<file path="config.mk">
export PLATFORM = ihp-sg13g2
export DESIGN_NAME = switch_debouncer
export DESIGN_NICKNAME = d
export VERILOG_FILES = /design/src/rtl/switch_debouncer_pkg.sv /design/src/rtl/switch_debouncer_sync2.sv /design/src/rtl/switch_debouncer.sv
export SDC_FILE = /design/constraint.sdc
export NUM_CORES = 1
export LEC_CHECK = 0
export BUFFER_PORTS_ARGS = -buffer_cell sg13g2_buf_2
export CAP_MARGIN = 40
export CORE_AREA = 18 18 81 84
export DETAILED_ROUTE_END_ITERATION = 16
export DIE_AREA = 0 0 99 102
export GPL_TIMING_DRIVEN = 0
export MAX_ROUTING_LAYER = Metal4
export PLACE_DENSITY = 0.39
export SLEW_MARGIN = 20
export SYNTH_ARGS = -nofsm -noshare
export SYNTH_HDL_FRONTEND = slang
export SYNTH_SLANG_ARGS = --single-unit
</file>
<file path="constraint.sdc">
create_clock -name clk -period 0.8 [get_ports clk]
set_input_delay 0.16 -clock clk [delete_from_list [all_inputs] [get_ports clk]]
set_output_delay 0.16 -clock clk [all_outputs]
set_load 0.03 [all_outputs]
</file>
<file path="src/rtl/switch_debouncer_pkg.sv">
// Shared types and limits for the switch debouncer.
package switch_debouncer_pkg;

  typedef enum logic [1:0] {
    LOW_STABLE  = 2'd0,
    WAIT_HIGH   = 2'd1,
    HIGH_STABLE = 2'd2,
    WAIT_LOW    = 2'd3
  } state_t;

  localparam int MIN_STABLE_CYCLES = 2;

endpackage

</file>
<file path="src/rtl/switch_debouncer_sync2.sv">
// Two-flop synchroniser for an asynchronous level; synchronous active-high reset clears to 0.
module sync2 (
  input  logic clk,
  input  logic rst,
  input  logic d,
  output logic q
);

  logic s1_q, s1_d;
  logic s2_q, s2_d;

  always_comb begin
    s1_d = d;
    s2_d = s1_q;
  end

  always_ff @(posedge clk) begin
    if (rst) begin
      s1_q <= 1'b0;
      s2_q <= 1'b0;
    end else begin
      s1_q <= s1_d;
      s2_q <= s2_d;
    end
  end

  assign q = s2_q;

endmodule

</file>
<file path="src/rtl/switch_debouncer.sv">
// Switch debouncer: synchronise, qualify for STABLE_CYCLES samples, emit a clean level.
// Optional rise/fall pulses are built only when SWITCH_DEBOUNCER_EDGES_EN is defined.
module switch_debouncer
  import switch_debouncer_pkg::*;
#(
  parameter  int STABLE_CYCLES = 4,
  localparam int CNT_W         = $clog2(STABLE_CYCLES)
) (
  input  logic clk,
  input  logic rst,
  input  logic d_raw,
  output logic d_out,
  output logic d_out_bar,
  output logic rise,
  output logic fall,
  output logic busy
);

  if (STABLE_CYCLES < MIN_STABLE_CYCLES) begin : g_bad_cfg
    $fatal(1, "switch_debouncer: STABLE_CYCLES must be >= MIN_STABLE_CYCLES");
  end

  localparam logic [CNT_W-1:0] CNT_MAX = CNT_W'(STABLE_CYCLES - 1);

  logic             s2;
  state_t           state_q, state_d;
  logic [CNT_W-1:0] cnt_q, cnt_d;
  logic             d_out_q, d_out_d;
  logic             busy_q, busy_d;
  logic             done;

  sync2 u_sync (
    .clk (clk),
    .rst (rst),
    .d   (d_raw),
    .q   (s2)
  );

  // A candidate is accepted on the sample that would push cnt past CNT_MAX.
  assign done = (cnt_q == CNT_MAX);

  always_comb begin
    state_d = state_q;
    cnt_d   = cnt_q;
    d_out_d = d_out_q;
    case (state_q)
      LOW_STABLE: if (s2) begin
        state_d = WAIT_HIGH;
        cnt_d   = CNT_W'(1);
      end
      WAIT_HIGH: begin
        if (!s2) begin
          state_d = LOW_STABLE;
          cnt_d   = '0;
        end else if (done) begin
          state_d = HIGH_STABLE;
          d_out_d = 1'b1;
          cnt_d   = '0;
        end else begin
          cnt_d = cnt_q + CNT_W'(1);
        end
      end
      HIGH_STABLE: if (!s2) begin
        state_d = WAIT_LOW;
        cnt_d   = CNT_W'(1);
      end
      WAIT_LOW: begin
        if (s2) begin
          state_d = HIGH_STABLE;
          cnt_d   = '0;
        end else if (done) begin
          state_d = LOW_STABLE;
          d_out_d = 1'b0;
          cnt_d   = '0;
        end else begin
          cnt_d = cnt_q + CNT_W'(1);
        end
      end
      default: begin
        state_d = LOW_STABLE;
        cnt_d   = '0;
      end
    endcase
    busy_d = (state_d == WAIT_HIGH) || (state_d == WAIT_LOW);
  end

  always_ff @(posedge clk) begin
    if (rst) begin
      state_q <= LOW_STABLE;
      cnt_q   <= '0;
      d_out_q <= 1'b0;
      busy_q  <= 1'b0;
    end else begin
      state_q <= state_d;
      cnt_q   <= cnt_d;
      d_out_q <= d_out_d;
      busy_q  <= busy_d;
    end
  end

  assign d_out     = d_out_q;
  assign d_out_bar = ~d_out_q;
  assign busy      = busy_q;

`ifdef SWITCH_DEBOUNCER_EDGES_EN
  logic rise_q, rise_d;
  logic fall_q, fall_d;

  always_comb begin
    rise_d = (state_q == WAIT_HIGH) &&  s2 && done;
    fall_d = (state_q == WAIT_LOW)  && !s2 && done;
  end

  always_ff @(posedge clk) begin
    if (rst) begin
      rise_q <= 1'b0;
      fall_q <= 1'b0;
    end else begin
      rise_q <= rise_d;
      fall_q <= fall_d;
    end
  end

  assign rise = rise_q;
  assign fall = fall_q;
`else
  assign rise = 1'b0;
  assign fall = 1'b0;
`endif

endmodule
</file>
==> impl_metrics.yaml, run 1 <==
yosys:
  synth.ff_latch_count: 7
  ys.flop_type: "dfrbpq_1"
  syn-cell-area_um2: 628
  yosys.area.top_type_share_pct: 54.6
  yosysSeqAreaShare_pct: 54.6
  yosysMostFrequentCell: "dfrbpq_1"
  synth.area.top_cells: "dfrbpq_1 55%, nor4_1 5.2%, nor2b_1 4.3%"
  ys_top_cells_by_count: "7 x dfrbpq_1, 3 x inv_1, 3 x nor2b_1, 3 x nor4_1"
  yosysUniqueCellTypes: 21
  yosys.area.top_type: "dfrbpq_1"
  synth_area_per_cell_um2: 17.4
  postSynthCellCount: 36
  yosysWarnings: 1
drt:
  dr.pass1.iters: 2
  vias: 264
  drt_wl_total_um: 990
  wl_per_cell_um: 18.3
  ant_nets: 0
  remaining_drc_errors: 0
  drtIter0Drc: 18
  viasPerCell: 4.89
hold_path:
  hold_path_class: "input pin to register"
  worstHoldStart: "d_raw"
  whs_path_depth: 2
  min_delay_worst_endpoint: "u_sync.s1_q"
timing:
  fmax_ghz: 1.32
  setup_tns_ns: 0
  setup_slack_ns: 0.0412
  slew_viol_final: 0
  skew_ns: 0.00325
  hold_viol_final: 0
  tightestPinTransition_ns: 0.143
  hold_ws_ns: 0.152
  drv_fanout: 0
  max_slew_margin_pct: 94.3
  setup_viol: 0
  rsz0062_at_grt: "no"
  fin_crit_sh_pct: 94.8
  period_needed_ns: 0.759
global_route:
  antenna_found_initial: 0
  grt_pass1_wl_mm: 1.54
  grt_start_max_net_pins: 9
  overflow: 0
  track_usage_pct: 2.32
  grt_pass1_vias: 260
place:
  place_ws_ns: -0.0250
  dp_cells: 48
  dp_hpwl_um: 754
  numPortBuffers: 4
  gp_congestion: 0.561
  dpl_cell_area_um2: 724
layout:
  final_net_count: 58
  n_antenna_cell: 0
  area_delta_synth_final_pct: 23.1
  fin_util_pct: 19.3
  post-route-cell-area_um2: 773
  drive_gt1_share_pct: 20.4
  final_cells: 54
power:
  powerDensity_nw_per_um2: 880
  peakVddDrop_mv: 4.33
  p_total_mw: 0.680
  p_leak_nw: 202
critical_path:
  cp.arrival_ns: 0.80
  required_ns: 0.84
  rr_startpoint: "cnt_q[0]"
  critPathCaptureType: "register"
  cp_cell_sequence: "and3_2 -> mux2_1 -> nor2b_1"
  crit_buf_inv: 0
  critPathMaxFanout: 5
  cp_top_family: "simple AND/OR/NAND/NOR gates"
  path_class: "register to register"
  r2r_slack_ns: 0.04
  startpoint_type: "register"
  worstRegToRegCells: 3
  slowest_delay_ns: 0.23
  rr_endpoint: "state_q[1]"
  critical_path.startpoint: "cnt_q[0]"
  critPathSlowestCell: "dfrbpq_1"
floorplanning:
  die_w_um: 99
  die_area_um2: 10100
  ioPinCount: 8
  core_area_um2: 4010
  nWellTaps: 0
  start_util_pct: 15.7
  num_rows: 17
  die_h_um: 102
clock_network:
  ctsHoldBuffers: 0
  cts_root_buf: "buf_2"
  clk_latency_ns: 0.15
  cts_buffers: 3
  cts.sinks: 7
  cts_tree: "built"
  path_clk_slew_ns: 0.05
  h-tree-depth: 1
  cts_buffer_depth: 2
run:
  maxCapViolCount: 0
outcome:
  status: "completed"
## flip-flops by register name, indices dropped and copies added (netlist names)
name,cells
cnt_q,2
d_out,1
u_sync.q,1
state_q,2
u_sync.s1_q,1
## worst max path at each step
| stage | endpoint | cells past startpoint | slack, ns |
|---|---|---|---|
| after floorplan | state_q[1] | 3 | 0.06 |
| after global placement | state_q[1] | 3 | 0.07 |
| after detailed placement | cnt_q[1] | 5 | -0.03 |
| after CTS | state_q[1] | 3 | 0.04 |
| after global routing | cnt_q[1] | 3 | 0.0008 |
| final | state_q[1] | 3 | 0.04 |
## layout by cell type, fill, tap and decap left out
cell type and n:
mux2_1 1, nor3_1 1, or3_1 1, dfrbpq_1 5, tiehi 7, and3_2 1
buf_4 1, nor2b_1 3, xor2_1 1, tielo 2, dfrbpq_2 2, o21ai_1 2
a21oi_1 1, xnor2_1 1, nand4_1 1, nand2_1 1, buf_1 5, nor2_1 1
nand2b_1 2, inv_1 4, buf_2 7, nand3b_1 1, nor4_1 3
## layout make-up
class / instances / area [um2]
multi-input cells: 21 / 225
flip-flops and latches: 7 / 347
clock inverters: 1 / 5.44
repair buffers: 7 / 58.1
tie cells: 9 / 65.3
clock buffers: 3 / 27.2
fillers: 296 / 3240
plain buffers: 3 / 29.0
inverters: 3 / 16.3
## layer usage
| layer | vias up | routed length, um | track usage, % |
|---|---|---|---|
| Metal5 | - | 0 | - |
| Metal4 | 0 | 11 | 0 |
| Metal3 | 2 | 480 | 3.23 |
| Metal2 | 112 | 498 | 3.48 |
| Metal1 | 150 | - | - |
## what timing repair did
item / 4_1_cts / 5_1_grt
setup endpoints to repair: 0 / 1
resized for setup: 0 / 1
setup buffers: 0 / 2
## cell families (layout without fill, tap and decap cells)
logic type             count (synthesis)  after routing  share of synthesized area (%)
AO/OA/AOI/OAI                          3              3                           4.34
AND/OR/NAND/NOR                       15             15                           24.0
XOR/XNOR                               2              2                           4.62
buffers and inverters                  6             17                           7.23
multiplexers                           1              1                           2.89
flip-flops                             7              7                           54.6
other                                  2              9                           2.31
## power by group
group          switching, mW  internal, mW
sequential           0.00489         0.482
combinational         0.0194        0.0147
clock                 0.0814        0.0777
No activity file was read; power rests on OpenSTA's default activity.
==> run 2, diff against run 1 <==
Settings changed: MAX_ROUTING_LAYER Metal4 to not set.
==> impl_metrics.yaml, run 2 (synthesis results as in run 1) <==
hold_path:
  hold_path_class: "input pin to register"
  min_delay_worst_endpoint: "u_sync.s1_q"
  worstHoldStart: "d_raw"
  whs_path_depth: 2
power:
  peakVddDrop_mv: 4.32
  p_total_mw: 0.680
  powerDensity_nw_per_um2: 879
  p_leak_nw: 202
layout:
  final_cell_mix: "7 x buf_2, 7 x tiehi, 5 x buf_1, 5 x dfrbpq_1, 4 x inv_1"
  largestRegisters: "cnt_q (2), state_q (2)"
  post-route-cell-area_um2: 773
  fin_util_pct: 19.3
  area_delta_synth_final_pct: 23.1
  final_net_count: 58
  drive_gt1_share_pct: 20.4
  final_cells: 54
  n_antenna_cell: 0
critical_path:
  cp.arrival_ns: 0.80
  critPathCaptureType: "register"
  critPathMaxFanout: 5
  path_class: "register to register"
  rr_startpoint: "cnt_q[0]"
  startpoint_type: "register"
  cp_cell_sequence: "and3_2 -> mux2_1 -> nor2b_1"
  cp_top_family: "simple AND/OR/NAND/NOR gates"
  crit_buf_inv: 0
  worstRegToRegCells: 3
  rr_endpoint: "state_q[1]"
  critPathSlowestCell: "dfrbpq_1"
  slowest_delay_ns: 0.23
  r2r_slack_ns: 0.04
  required_ns: 0.84
  cp.depth: 3
drt:
  wl_per_cell_um: 18.1
  remaining_drc_errors: 0
  viasPerCell: 4.98
  drt_wl_total_um: 978
  dr.pass1.iters: 2
  drtIter0Drc: 20
  vias: 269
  ant_nets: 0
place:
  place_ws_ns: -0.0250
  dp_hpwl_um: 754
  dp_cells: 48
  numPortBuffers: 4
  gp_congestion: 0.455
  dpl_cell_area_um2: 724
timing:
  hold_ws_ns: 0.153
  tightestPinTransition_ns: 0.147
  setup_tns_ns: 0
  drv_fanout: 0
  setup_slack_ns: 0.0400
  rsz0062_at_grt: "no"
  fin_crit_sh_pct: 95.0
  hold_viol_final: 0
  period_needed_ns: 0.760
  setup_viol: 0
  skew_ns: 0.00275
  max_slew_margin_pct: 94.1
  slew_viol_final: 0
  fmax_ghz: 1.32
floorplanning:
  nWellTaps: 0
  die_w_um: 99
  die_area_um2: 10100
  start_util_pct: 15.7
  ioPinCount: 8
  core_area_um2: 4010
  num_rows: 17
  die_h_um: 102
global_route:
  antenna_found_initial: 0
  overflow: 0
  grt_pass1_wl_mm: 1.55
  grt_pass1_vias: 254
  grt_start_max_net_pins: 9
  track_usage_pct: 1.65
clock_network:
  cts_buffer_depth: 2
  ctsHoldBuffers: 0
  clk_latency_ns: 0.15
  cts.sinks: 7
  cts_buffers: 3
  h-tree-depth: 1
  path_clk_slew_ns: 0.05
  cts_root_buf: "buf_2"
  cts_tree: "built"
outcome:
  status: "completed"
run:
  maxCapViolCount: 0
run 2: worst max path at each step:
stage	startpoint	endpoint	slack, ns
floorplan	state_q[0]	state_q[1]	0.06
detailed placement	rst	cnt_q[1]	-0.03
global placement	cnt_q[0]	state_q[1]	0.07
finish	cnt_q[0]	state_q[1]	0.04
global route	u_sync.q	cnt_q[1]	0.0006
CTS	cnt_q[0]	state_q[1]	0.04
run 2: cell type report:
class / instances / area, um2
fill: 296 / 3240
sequential: 7 / 347
multi-input combinational: 21 / 225
tie: 9 / 65.3
timing repair buffer: 7 / 58.1
buffer: 3 / 29.0
clock buffer: 3 / 27.2
inverter: 3 / 16.3
clock inverter: 1 / 5.44
run 2: power by group:
part | internal, mW | switching (mW)
Clock | 0.0777 | 0.0806
Combinational | 0.0147 | 0.0196
Sequential | 0.482 | 0.00493
Total | 0.574 | 0.105
run 2: timing repair:
action / CTS / global route
setup endpoints to repair: 0 / 1
setup buffers: 0 / 2
resized for setup: 0 / 1
run 2: routing by layer:
metal	part of all wire [%]	track usage (%)	wire length, um	up-vias
Metal1	-	-	-	150
Metal3	49	3.27	482	4
Metal5	0	0	0	-
Metal2	49	3.29	483	115
Metal4	1.2	0	12	0
